`src/rtl/regfile_access_ctrl.sv`:
```
// Initiator-side sequencer for the 32x32 select/strobe register file.
// Runs one WRITE/READ/COPY/CLEAR command at a time and returns a single response beat.
module regfile_access_ctrl #(
   parameter int DW     = 32,
   parameter int AW     = 5,
   parameter int DEPTH  = 32,
   parameter int RD_LAT = 1
) (
   input  logic          clk,
   input  logic          reset,
   input  logic          cmd_valid,
   output logic          cmd_ready,
   input  logic [1:0]    cmd_op,
   input  logic [AW-1:0] cmd_addr_a,
   input  logic [AW-1:0] cmd_addr_b,
   input  logic [DW-1:0] cmd_wdata,
   output logic          rsp_valid,
   input  logic          rsp_ready,
   output logic [DW-1:0] rsp_data,
   output logic          busy,
   output logic [DW-1:0] rf_inp,
   output logic [AW-1:0] rf_selin,
   output logic [AW-1:0] rf_selout,
   output logic          rf_read,
   output logic          rf_write,
   output logic          rf_en,
   input  logic [DW-1:0] rf_out
);

   // state  | meaning
   // IDLE   | cmd_ready high, waiting for a command
   // WR     | single write strobe with the command data
   // RD     | single read strobe on addr_a
   // RWAIT  | waiting RD_LAT cycles for rf_out, captured on the last one
   // CWR    | COPY: write captured data to addr_b
   // CLR    | DEPTH zero writes, then one settle cycle before responding
   // RESP   | rsp_valid held until rsp_ready
   typedef enum logic [2:0] {S_IDLE, S_WR, S_RD, S_RWAIT, S_CWR, S_CLR, S_RESP} state_t;

   localparam logic [1:0] OP_WRITE = 2'b00;
   localparam logic [1:0] OP_READ  = 2'b01;
   localparam logic [1:0] OP_COPY  = 2'b10;
   localparam int         CW       = $clog2(DEPTH + 1);
   localparam logic [CW-1:0] DEPTH_C  = CW'(DEPTH);
   localparam logic [2:0]    RD_LAT_C = 3'(RD_LAT);

   state_t        state, state_nxt;
   logic [CW-1:0] clr_cnt, clr_nxt;
   logic [2:0]    wait_cnt, wait_nxt;
   logic [1:0]    op_q;
   logic [AW-1:0] addr_b_q;
   logic          accept, capture;

   logic          cmd_ready_d, rsp_valid_d, busy_d, rf_read_d, rf_write_d;
   logic [DW-1:0] rsp_data_d, rf_inp_d;
   logic [AW-1:0] rf_selin_d, rf_selout_d;

   assign accept  = (state == S_IDLE) && cmd_valid && cmd_ready;
   assign capture = (state == S_RWAIT) && (wait_cnt == 3'd1);

   always_ff @(posedge clk) begin
      if (reset) begin
         state    <= S_IDLE;
         clr_cnt  <= '0;
         wait_cnt <= '0;
         op_q     <= '0;
         addr_b_q <= '0;
      end else begin
         state    <= state_nxt;
         clr_cnt  <= clr_nxt;
         wait_cnt <= wait_nxt;
         if (accept) begin
            op_q     <= cmd_op;
            addr_b_q <= cmd_addr_b;
         end
      end
   end

   always_comb begin
      state_nxt = state;
      clr_nxt   = clr_cnt;
      wait_nxt  = wait_cnt;
      case (state)
         S_IDLE: begin
            if (accept) begin
               case (cmd_op)
                  OP_WRITE: state_nxt = S_WR;
                  OP_READ,
                  OP_COPY:  state_nxt = S_RD;
                  default: begin
                     state_nxt = S_CLR;
                     clr_nxt   = '0;
                  end
               endcase
            end
         end
         S_WR:  state_nxt = S_RESP;
         S_RD: begin
            state_nxt = S_RWAIT;
            wait_nxt  = RD_LAT_C;
         end
         S_RWAIT: begin
            wait_nxt = wait_cnt - 3'd1;
            if (wait_cnt == 3'd1) state_nxt = (op_q == OP_COPY) ? S_CWR : S_RESP;
         end
         S_CWR: state_nxt = S_RESP;
         S_CLR: begin
            if (clr_cnt == DEPTH_C) state_nxt = S_RESP;
            else                    clr_nxt   = clr_cnt + CW'(1);
         end
         S_RESP: if (rsp_ready) state_nxt = S_IDLE;
         default: state_nxt = S_IDLE;
      endcase
   end

   // Outputs are decoded from the upcoming state so each strobe appears in the cycle of its state.
   always_comb begin
      cmd_ready_d = (state_nxt == S_IDLE);
      busy_d      = (state_nxt != S_IDLE);
      rsp_valid_d = (state_nxt == S_RESP);
      rf_read_d   = (state_nxt == S_RD);
      rf_write_d  = (state_nxt == S_WR) || (state_nxt == S_CWR) ||
                    ((state_nxt == S_CLR) && (clr_nxt != DEPTH_C));
      rf_inp_d    = rf_inp;
      rf_selin_d  = rf_selin;
      rf_selout_d = rf_selout;
      rsp_data_d  = rsp_data;
      if (state_nxt == S_WR) begin
         rf_selin_d = cmd_addr_a;
         rf_inp_d   = cmd_wdata;
      end
      if (state_nxt == S_RD) rf_selout_d = cmd_addr_a;
      if (state == S_WR) rsp_data_d = rf_inp;
      if (capture) begin
         rsp_data_d = rf_out;
         if (state_nxt == S_CWR) begin
            rf_selin_d = addr_b_q;
            rf_inp_d   = rf_out;
         end
      end
      if ((state_nxt == S_CLR) && (clr_nxt != DEPTH_C)) begin
         rf_selin_d = AW'(clr_nxt);
         rf_inp_d   = '0;
      end
      if ((state == S_CLR) && (state_nxt == S_RESP)) rsp_data_d = '0;
   end

   always_ff @(posedge clk) begin
      if (reset) begin
         cmd_ready <= 1'b1;
         busy      <= 1'b0;
         rsp_valid <= 1'b0;
         rsp_data  <= '0;
         rf_inp    <= '0;
         rf_selin  <= '0;
         rf_selout <= '0;
         rf_read   <= 1'b0;
         rf_write  <= 1'b0;
         rf_en     <= 1'b0;
      end else begin
         cmd_ready <= cmd_ready_d;
         busy      <= busy_d;
         rsp_valid <= rsp_valid_d;
         rsp_data  <= rsp_data_d;
         rf_inp    <= rf_inp_d;
         rf_selin  <= rf_selin_d;
         rf_selout <= rf_selout_d;
         rf_read   <= rf_read_d;
         rf_write  <= rf_write_d;
         rf_en     <= rf_read_d | rf_write_d;
      end
   end

endmodule
```
`config.mk`:
```
export PLATFORM = ihp-sg13g2
export DESIGN_NAME = regfile_access_ctrl
export DESIGN_NICKNAME = d
export VERILOG_FILES = /design/src/rtl/regfile_access_ctrl.sv
export SDC_FILE = /design/constraint.sdc
export NUM_CORES = 1
export LEC_CHECK = 0
export BUFFER_PORTS_ARGS = -buffer_cell sg13g2_buf_2
export CORE_ASPECT_RATIO = 1.1
export CORE_MARGIN = 22
export CORE_UTILIZATION = 55
export CTS_BUF_LIST = sg13g2_buf_4 sg13g2_buf_8
export CTS_CLUSTER_SIZE = 5
export DETAILED_ROUTE_END_ITERATION = 10
export PLACE_DENSITY = 0.91
export SYNTH_ARGS = -nofsm -noshare
export SYNTH_HDL_FRONTEND = slang
export SYNTH_SLANG_ARGS = --single-unit
```
`constraint.sdc`:
```
create_clock -name clk -period 1.7 [get_ports clk]
set_input_delay 0.34 -clock clk [delete_from_list [all_inputs] [get_ports clk]]
set_output_delay 0.34 -clock clk [all_outputs]
set_load 0.03 [all_outputs]
```
==> impl_metrics.py, run 1 <==
metrics = {
    "grt": {
        "grt.total_usage": 0.102,
        "grt.overflow.total": 0,
        "grt_max_degree": 17,
        "antenna_found_initial": 0,
        "grt_first_pass_wirelength_um": 35600,
        "grt_pass1_vias": 4935,
    },
    "worst_setup_path": {
        "path_delay_family": "buffers and inverters",
        "cp_common_cell": "buf_1",
        "max_stage_delay_ns": 0.24,
        "crit_cells": 8,
        "r2r_cells": 8,
        "worstPathArrival_ns": 1.83,
        "worst-setup-path-type": "flip-flop to flip-flop",
        "crit_buf_inv": 3,
        "cp_cell_sequence": "nor3_2, nand3_1, a221oi_1, buf_2, buf_1, buf_1, a22oi_1, a21oi_1",
        "slowest_stage": "dfrbpq_1",
        "required_ns": 1.92,
        "worstPathMaxFanout": 8,
        "crit_path_start_kind": "flip-flop",
        "end_kind": "flip-flop",
    },
    "cells_and_area": {
        "drive_gt1_frac": 0.250,
        "fin_area_um2": 12200,
        "fin_nets": 924,
        "antenna_cells_inserted": 0,
        "syn_to_final_growth_pct": 28.1,
    },
    "floorplanning": {
        "dieArea_um2": 30900,
        "die_h_um": 182,
        "num_rows": 36,
        "floorplan.initialDensity": 0.560,
        "taps": 0,
        "coreArea_um2": 17000,
        "die_w_um": 170,
        "io_pins": 160,
    },
    "placed_design": {
        "port_buffers": 159,
        "hpwl_um": 19300,
        "place.gp.congestion": 0.595,
        "post_dp_cell_area_um2": 11700,
    },
    "routing": {
        "via_per_inst": 5.87,
        "ant_nets": 0,
        "drt-pass1-iter-count": 4,
        "drtIter0Drc": 340,
        "vias": 5016,
        "wirelength_um": 23800,
        "route.detailed.wl_per_inst_um": 27.8,
        "drc": 0,
    },
    "pwr": {
        "comb_power_share": 0.372,
        "clockPowerShare": 0.149,
        "switching_share": 0.320,
        "power_switching_mw": 2.83,
        "p_int_mw": 6.03,
        "leakage_nw": 384,
        "pwr-share-seq": 0.479,
        "power.density_nw_per_um2": 724,
        "irDropWorstVdd_mv": 24.0,
    },
    "job": {
        "drv_cap": 0,
    },
    "run_status": {
        "status": "finished with violations",
        "violations": "max-fanout violations",
    },
    "timing": {
        "grt_setup_unrepaired": "yes",
        "fanout_violations": 1,
        "drv_slew": 0,
        "fmax_mhz": 622,
        "finalSetupViolations": 0,
        "finalHoldViolations": 0,
        "tightestPinTransition_ns": 0.255,
        "skew_ns": 0.00388,
        "totalNegativeSetupSlack_ns": 0,
        "min_period_over_period": 0.946,
        "period_needed_ns": 1.61,
        "slew_headroom": 0.898,
    },
    "clock_tree": {
        "path_clk_slew_ns": 0.04,
        "htreeDepth": 4,
        "clockBufferDepth": 2,
        "cts_tree": "built",
        "numCtsBuffers": 17,
        "numClockSinks": 99,
        "hold_buffers": 0,
        "clock_latency_ns": 0.34,
        "cts_root_buf": "buf_4",
    },
    "synth": {
        "yosys_warnings": 1,
        "synthesis.instances": 553,
        "ys_ff_latch": 99,
        "synth.distinct_cells": 34,
        "ys_seq_area_frac": 0.508,
        "synth-main-ff-cell": "dfrbpq_1",
        "syn_area_um2": 9550,
        "avgSynthCellArea_um2": 17.3,
    },
    "min_path": {
        "min-delay-path-class": "input port to flip-flop",
        "whs_path_depth": 3,
    },
}
==> final timing paths <==
kind	from	to	slack, ns
worst min register to register	addr_b_q[4]$_SDFFE_PP0P_	addr_b_q[4]$_SDFFE_PP0P_	0.31
worst min-delay path	cmd_addr_b[0]	addr_b_q[0]$_SDFFE_PP0P_	0.17
worst max-delay path	state[0]$_SDFF_PP0_	rf_inp[8]$_SDFF_PP0_	0.09
worst max register to register	state[0]$_SDFF_PP0_	rf_inp[8]$_SDFF_PP0_	0.09
==> metrics by stage <==
stage	setup slack (ns)	std cells	hold slack [ns]	power (mW)	utilization
detailed placement	0.0402	820	0.298	7.45	0.686
global route	-0.0254	855	0.148	9.24	0.718
floorplan	0.197	651	0.277	6.42	-
global placement	0.114	820	0.289	7.31	0.686
finish	0.0925	855	0.170	8.86	0.718
CTS	0.0327	850	0.154	8.78	0.714
==> worst min-delay path: stages <==
cell and delay (ns):
buf_2 0.06, nand2_1 0.03, a21oi_1 0.05
==> power groups by stage <==
stage                     logic [mW]  clock network [mW]  registers [mW]
after floorplan                 1.83                   0            4.59
after global placement          3.07                   0            4.24
after detailed placement        3.19                   0            4.26
after CTS                       3.21                1.34            4.23
after global routing            3.53                1.42            4.28
final                           3.30                1.32            4.25
==> layout by cell type (no fill, tap or decap), types with 2 or more instances in the layout <==
cell / synthesis / final
nand3_1: 36 / 36
buf_4: 5 / 8
a221oi_1: 6 / 6
buf_1: 32 / 52
xor2_1: 2 / 2
or3_1: 4 / 4
tiehi: 1 / 99
nor3_2: 1 / 2
nor3_1: 44 / 43
and4_1: 3 / 3
nand2_1: 25 / 24
or2_2: 0 / 2
inv_1: 3 / 16
buf_8: 8 / 19
a21o_1: 6 / 6
a21oi_1: 39 / 39
dfrbpq_1: 99 / 98
a21oi_2: 10 / 10
nand2b_1: 3 / 3
nor4_2: 1 / 2
and2_1: 13 / 13
o21ai_1: 10 / 10
buf_2: 10 / 167
nor2b_1: 9 / 9
nor2_2: 1 / 2
xnor2_1: 4 / 4
nand3b_1: 3 / 3
nor2_1: 84 / 83
mux2_1: 47 / 47
or2_1: 5 / 3
a22oi_1: 34 / 34
==> synth_stat cells, drive strengths merged (5+ instances only) <==
library cell	number	area, µm²
nor3	45	415
a22oi	34	369
nand3	36	327
mux2	47	853
nor2b	9	81.6
nor2	85	621
nand2	25	181
a221oi	6	87.1
buf	55	584
and2	13	118
or2	5	45.4
a21oi	49	499
dfrbpq	99	4850
a21o	6	76.2
o21ai	10	90.7
==> final cells by class <==
class	instances	area, µm²
repair buffers	229	2060
inverters	3	16.3
tie cells	99	719
clock buffers	17	392
flip-flops and latches	99	4850
clock inverters	13	70.8
multi-input cells	395	4120
fillers	748	4810
==> flip-flops by register name, indices dropped and copies added (netlist names) <==
register,flops
rf_inp,32
state,3
rf_read,1
clr_cnt,6
addr_b_q,5
rf_selout,5
rsp_data,32
rf_en,1
rsp_valid,1
op_q,2
wait_cnt,3
cmd_ready,1
rf_write,1
busy,1
rf_selin,5
==> cells by family (layout without fill, tap and decap cells) <==
family                 Yosys count  after routing  synth area share
AO/OA/AOI/OAI                  105            105             0.117
multiplexers                    47             47            0.0893
flip-flops                      99             99             0.508
XOR/XNOR                         6              6           0.00912
other                            1             99          0.000760
buffers and inverters           58            262            0.0629
AND/OR/NAND/NOR                237            237             0.213
==> metal layers <==
metal | vias up | routed length (µm) | GRT usage
Metal1 | 2525 | - | -
Metal2 | 2305 | 12700 | 0.269
Metal3 | 186 | 9870 | 0.146
Metal4 | 0 | 1230 | 0.00682
Metal5 | - | 0 | 0
==> what timing repair did <==
action / in CTS / in global routing
setup buffers: 0 / 5
gates resized for setup: 0 / 9
endpoints found under the setup margin: 0 / 36
(Power assumes the default switching activity.)
==> run 2, diff against run 1 <==
Settings changed: PLACE_DENSITY 0.91 to 0.84.
Clock period 1.7 ns to 1.6 ns, I/O delays scaled along.
==> impl_metrics.py, run 2 (same netlist as run 1, synthesis figures left out) <==
metrics = {
    "routing": {
        "vias": 5022,
        "wirelength_um": 23300,
        "route.detailed.wl_per_inst_um": 26.9,
        "ant_nets": 0,
        "drt-pass1-iter-count": 5,
        "drc": 0,
        "drtIter0Drc": 348,
        "via_per_inst": 5.81,
    },
    "cells_and_area": {
        "fin_nets": 934,
        "multi_input_area_um2": 4110,
        "finalNonFillerCells": 865,
        "syn_to_final_growth_pct": 29.9,
        "reg_top3": "rf_inp (32), rsp_data (32), clr_cnt (6)",
        "register_area_um2": 4850,
        "final_common_cell": "buf_2",
        "antenna_cells_inserted": 0,
        "nFillCells": 791,
        "final_cell_mix": "buf_2, tiehi, dfrbpq_1",
        "drive_gt1_frac": 0.257,
    },
    "worst_setup_path": {
        "worstPathArrival_ns": 1.74,
        "slowest_stage": "dfrbpq_1",
        "cp_common_cell": "buf_1",
        "cp_cell_sequence": "nor3_2, nand3_1, a221oi_1, buf_2, buf_1, buf_1, buf_1, a22oi_1, a21oi_2",
        "worstPathMaxFanout": 8,
        "max_stage_delay_ns": 0.24,
        "end_kind": "flip-flop",
        "path_delay_family": "buffers and inverters",
        "crit_path_start_kind": "flip-flop",
        "worst-setup-path-type": "flip-flop to flip-flop",
        "r2r_cells": 9,
        "crit_buf_inv": 4,
        "crit_cells": 9,
        "required_ns": 1.82,
    },
    "grt": {
        "grt.total_usage": 0.100,
        "grt.overflow.total": 0,
        "grt_first_pass_wirelength_um": 35100,
        "grt_pass1_vias": 5002,
        "grt_max_degree": 17,
        "antenna_found_initial": 0,
    },
    "floorplanning": {
        "floorplan.initialDensity": 0.560,
        "die_h_um": 182,
        "die_w_um": 170,
        "coreArea_um2": 17000,
        "num_rows": 36,
        "io_pins": 160,
        "dieArea_um2": 30900,
        "taps": 0,
    },
    "clock_tree": {
        "clock_latency_ns": 0.35,
        "htreeDepth": 4,
        "numClockSinks": 99,
        "clockBufferDepth": 2,
        "cts_root_buf": "buf_4",
        "numCtsBuffers": 17,
        "hold_buffers": 0,
        "path_clk_slew_ns": 0.04,
        "cts_tree": "built",
    },
    "timing": {
        "drv_slew": 0,
        "slew_headroom": 0.849,
        "finalSetupViolations": 0,
        "fmax_mhz": 661,
        "tightestPinTransition_ns": 0.378,
        "min_period_over_period": 0.945,
        "period_needed_ns": 1.51,
        "finalHoldViolations": 0,
        "fanout_violations": 1,
        "skew_ns": 0.00385,
    },
    "pwr": {
        "clockPowerShare": 0.147,
        "irDropWorstVdd_mv": 11.1,
        "finalPower_mw": 9.59,
        "power.density_nw_per_um2": 773,
        "switching_share": 0.314,
        "pwr-share-seq": 0.469,
        "p_int_mw": 6.58,
        "comb_power_share": 0.384,
        "leakage_nw": 367,
        "power_switching_mw": 3.01,
    },
    "run_status": {
        "violations": "max-fanout violations",
        "status": "finished with violations",
    },
    "min_path": {
        "whs_path_depth": 3,
        "min-delay-path-class": "input port to flip-flop",
    },
    "placed_design": {
        "port_buffers": 159,
        "dpl.cell_count": 830,
        "place.gp.congestion": 0.574,
        "hpwl_um": 19000,
    },
    "job": {
        "drv_cap": 0,
    },
}
==> run 2: cell types whose count changed in the layout (fill, tap and decap cells not counted), sizes merged <==
| cell | delta |
|---|---|
| buf | +10 |
==> run 2: cell type report <==
cell class              instances  share of cell area
repair buffers                239               0.181
clock inverters                13             0.00570
clock buffers                  17              0.0316
tie cells                      99              0.0579
flip-flops and latches         99               0.391
multi-input cells             395               0.331
inverters                       3             0.00132
==> run 2: stage by stage <==
step | setup WS (ns) | hold slack, ns | setup TNS (ns) | utilization | cell area, µm²
3_5_place_dp | -0.0856 | 0.296 | -0.872 | 0.697 | 11900
2_1_floorplan | 0.117 | 0.277 | 0 | - | 10300
3_3_place_gp | -0.0231 | 0.291 | -0.168 | 0.697 | 11900
5_1_grt | -0.0113 | 0.130 | -0.0425 | 0.728 | 12400
4_1_cts | 0.00672 | 0.135 | 0 | 0.724 | 12300
6_report | 0.0877 | 0.145 | 0 | 0.728 | 12400
==> run 2: worst reg2reg max path, delay by kind of cell (launching register included) <==
kind	cells	stage delay [ns]
AOI/OAI and AO/OA	3	0.38
DFF	1	0.24
buffers and inverters	4	0.51
and+or+nand+nor	2	0.27
==> run 2: worst paths after layout <==
check	slack [ns]	endpoint	startpoint
min reg2reg	0.30	addr_b_q[1]$_SDFFE_PP0P_	addr_b_q[1]$_SDFFE_PP0P_
max reg2reg	0.09	rf_inp[1]$_SDFF_PP0_	state[1]$_SDFF_PP0_
max	0.09	rf_inp[1]$_SDFF_PP0_	state[1]$_SDFF_PP0_
min	0.15	addr_b_q[4]$_SDFFE_PP0P_	cmd_addr_b[4]
==> run 2: timing repair <==
action | 4_1_cts | 5_1_grt
setup buffers | 0 | 5
pin swaps | 0 | 6
gates resized for setup | 1 | 8
endpoints found under the setup margin | 30 | 61
==> run 2: power groups by stage <==
stage | registers, mW | logic, mW | clock network (mW)
final | 4.49 | 3.68 | 1.41
after global routing | 4.54 | 3.96 | 1.52
after CTS | 4.49 | 3.61 | 1.44
after detailed placement | 4.53 | 3.58 | 0
after global placement | 4.50 | 3.46 | 0
after floorplan | 4.88 | 1.94 | 0
==> run 2: metal layers <==
layer | track usage | vias up | wire length [µm]
Metal1 | - | 2538 | -
Metal3 | 0.144 | 182 | 9510
Metal5 | 0 | - | 29
Metal2 | 0.266 | 2297 | 12600
Metal4 | 0.00522 | 5 | 1140
==> run 3, diff against run 2 <==
Settings changed: BUFFER_PORTS_ARGS -buffer_cell sg13g2_buf_2 to not set, CORE_UTILIZATION 55 to 60, DONT_BUFFER_PORTS set to 1, PLACE_DENSITY 0.84 to 0.79.
==> impl_metrics.py, run 3 (same netlist as run 1, synthesis figures left out) <==
metrics = {
    "cells_and_area": {
        "nFillCells": 731,
        "fin_area_um2": 10800,
        "antenna_cells_inserted": 0,
        "final_cell_mix": "tiehi, dfrbpq_1, nor2_1",
        "finalNonFillerCells": 691,
        "syn_to_final_growth_pct": 12.6,
        "fin_nets": 760,
        "reg_top3": "rf_inp (32), rsp_data (32), clr_cnt (6)",
        "drive_gt1_frac": 0.103,
        "final_common_cell": "tiehi",
    },
    "worst_setup_path": {
        "cp_cell_sequence": "buf_2, nand3b_1, o21ai_1, nor4_1, a221oi_1, or2_1, buf_8, buf_2, a21oi_1",
        "crit_buf_inv": 3,
        "worstPathMaxFanout": 8,
        "crit_path_start_kind": "flip-flop",
        "slowest_stage": "nor4_1",
        "end_kind": "flip-flop",
        "max_stage_delay_ns": 0.27,
        "required_ns": 1.81,
        "r2r-start": "state[0]$_SDFF_PP0_",
        "worst-setup-path-type": "flip-flop to flip-flop",
        "cp-startpoint": "state[0]$_SDFF_PP0_",
        "path_delay_family": "simple AND/OR/NAND/NOR gates",
        "worstPathArrival_ns": 1.72,
        "cp_common_cell": "buf_2",
    },
    "grt": {
        "use_metal3": 0.142,
        "grt_pass1_vias": 4275,
        "grt_first_pass_wirelength_um": 32200,
        "grt_util_metal2": 0.270,
        "grt_max_degree": 31,
        "grtUsagemetal4": 0.00785,
        "grt.total_usage": 0.101,
        "gr-max-usage-layer": "Metal2",
        "grt.overflow.total": 0,
        "antenna_found_initial": 0,
    },
    "timing": {
        "finalHoldViolations": 0,
        "slew_headroom": 0.901,
        "tightestPinTransition_ns": 0.249,
        "fmax_mhz": 663,
        "fanout_violations": 1,
        "period_needed_ns": 1.51,
        "skew_ns": 0.00559,
        "drv_slew": 0,
        "finalSetupViolations": 0,
        "worst_slack_ns": 0.0928,
        "min_period_over_period": 0.942,
    },
    "min_path": {
        "min-delay-path-class": "input port to flip-flop",
        "min-delay-start": "reset",
    },
    "clock_tree": {
        "clock_latency_ns": 0.34,
        "cts_tree": "built",
        "hold_buffers": 0,
        "numCtsBuffers": 17,
        "numClockSinks": 99,
        "htreeDepth": 4,
        "clockBufferDepth": 2,
        "postCtsSetupRepairBufs": 0,
        "cts_root_buf": "buf_4",
        "path_clk_slew_ns": 0.04,
    },
    "routing": {
        "drtIter0Drc": 251,
        "route.detailed.wl_per_inst_um": 32.0,
        "wirelength_um": 22100,
        "vias": 4432,
        "drc": 0,
        "via_per_inst": 6.41,
        "ant_nets": 0,
        "drt-pass1-iter-count": 4,
    },
    "job": {
        "drv_cap": 0,
    },
    "floorplanning": {
        "taps": 0,
        "dieArea_um2": 29000,
        "die_w_um": 164,
        "die_h_um": 176,
        "io_pins": 160,
        "num_rows": 34,
        "coreArea_um2": 15400,
        "floorplan.initialDensity": 0.619,
    },
    "pwr": {
        "finalPower_mw": 8.95,
        "pwr-share-seq": 0.561,
        "comb_power_share": 0.281,
        "leakage_nw": 343,
        "power_switching_mw": 2.86,
        "switching_share": 0.319,
        "p_int_mw": 6.10,
        "power.density_nw_per_um2": 832,
        "irDropWorstVdd_mv": 9.22,
        "clockPowerShare": 0.158,
    },
    "run_status": {
        "status": "finished with violations",
        "violations": "max-fanout violations",
    },
    "placed_design": {
        "port_buffers": 0,
        "hpwl_um": 17900,
        "pre_cts_ws_ns": -0.0228,
        "dpl.cell_count": 661,
        "place.gp.congestion": 0.577,
        "post_dp_cell_area_um2": 10200,
    },
}
run 3: changes by cell type in the layout (fill, tap and decap cells not counted), sizes merged:
cell / delta
buf: -174
run 3: final timing paths:
check / slack, ns / depth (start not counted) / to
worst max register to register: 0.09 / 9 / rf_inp[17]$_SDFF_PP0_
worst max-delay path: 0.09 / 9 / rf_inp[17]$_SDFF_PP0_
worst min register to register: 0.30 / 2 / addr_b_q[4]$_SDFFE_PP0P_
worst min-delay path: 0.03 / 1 / op_q[1]$_SDFFE_PP0P_
run 3: worst register-to-register path: cells and delay by family, from the launching register on:
kind | cells | stage delay, ns
and+or+nand+nor | 3 | 0.52
DFF | 1 | 0.22
buffers and inverters | 3 | 0.34
AOI/OAI and AO/OA | 3 | 0.30
run 3: layout make-up:
cell class              count  area [µm²]  share of cell area
multi-input cells         395        4110               0.382
clock buffers              17         392              0.0364
tie cells                  99         719              0.0668
inverters                   3        16.3             0.00152
flip-flops and latches     99        4860               0.451
clock inverters            13        70.8             0.00658
repair buffers             65         595              0.0553
run 3: power groups by stage:
stage | Sequential (mW) | Clock (mW) | Combinational, mW
global route | 5.08 | 1.53 | 2.75
CTS | 5.03 | 1.45 | 2.41
detailed placement | 5.07 | 0 | 2.39
global placement | 5.06 | 0 | 2.31
finish | 5.02 | 1.42 | 2.51
floorplan | 4.88 | 0 | 1.94
run 3: routing by layer:
metal   share of wire  wire, µm
Metal5              0         0
Metal4          0.054      1200
Metal3           0.40      8960
Metal2           0.54     12000
run 3: timing repair:
| item | CTS | global route |
|---|---|---|
| gates resized for setup | 2 | 21 |
| cloned | 0 | 0 |
| pin swaps | 0 | 3 |
| setup endpoints to repair | 26 | 55 |
run 3: per-stage QoR:
step / hold slack, ns / setup TNS (ns) / util
after floorplan: 0.277 / 0 / -
after global placement: 0.285 / 0 / 0.663
after detailed placement: 0.290 / -0.0914 / 0.663
after CTS: 0.0192 / 0 / 0.694
after global routing: 0.00250 / -0.0120 / 0.698
final: 0.0288 / 0 / 0.698
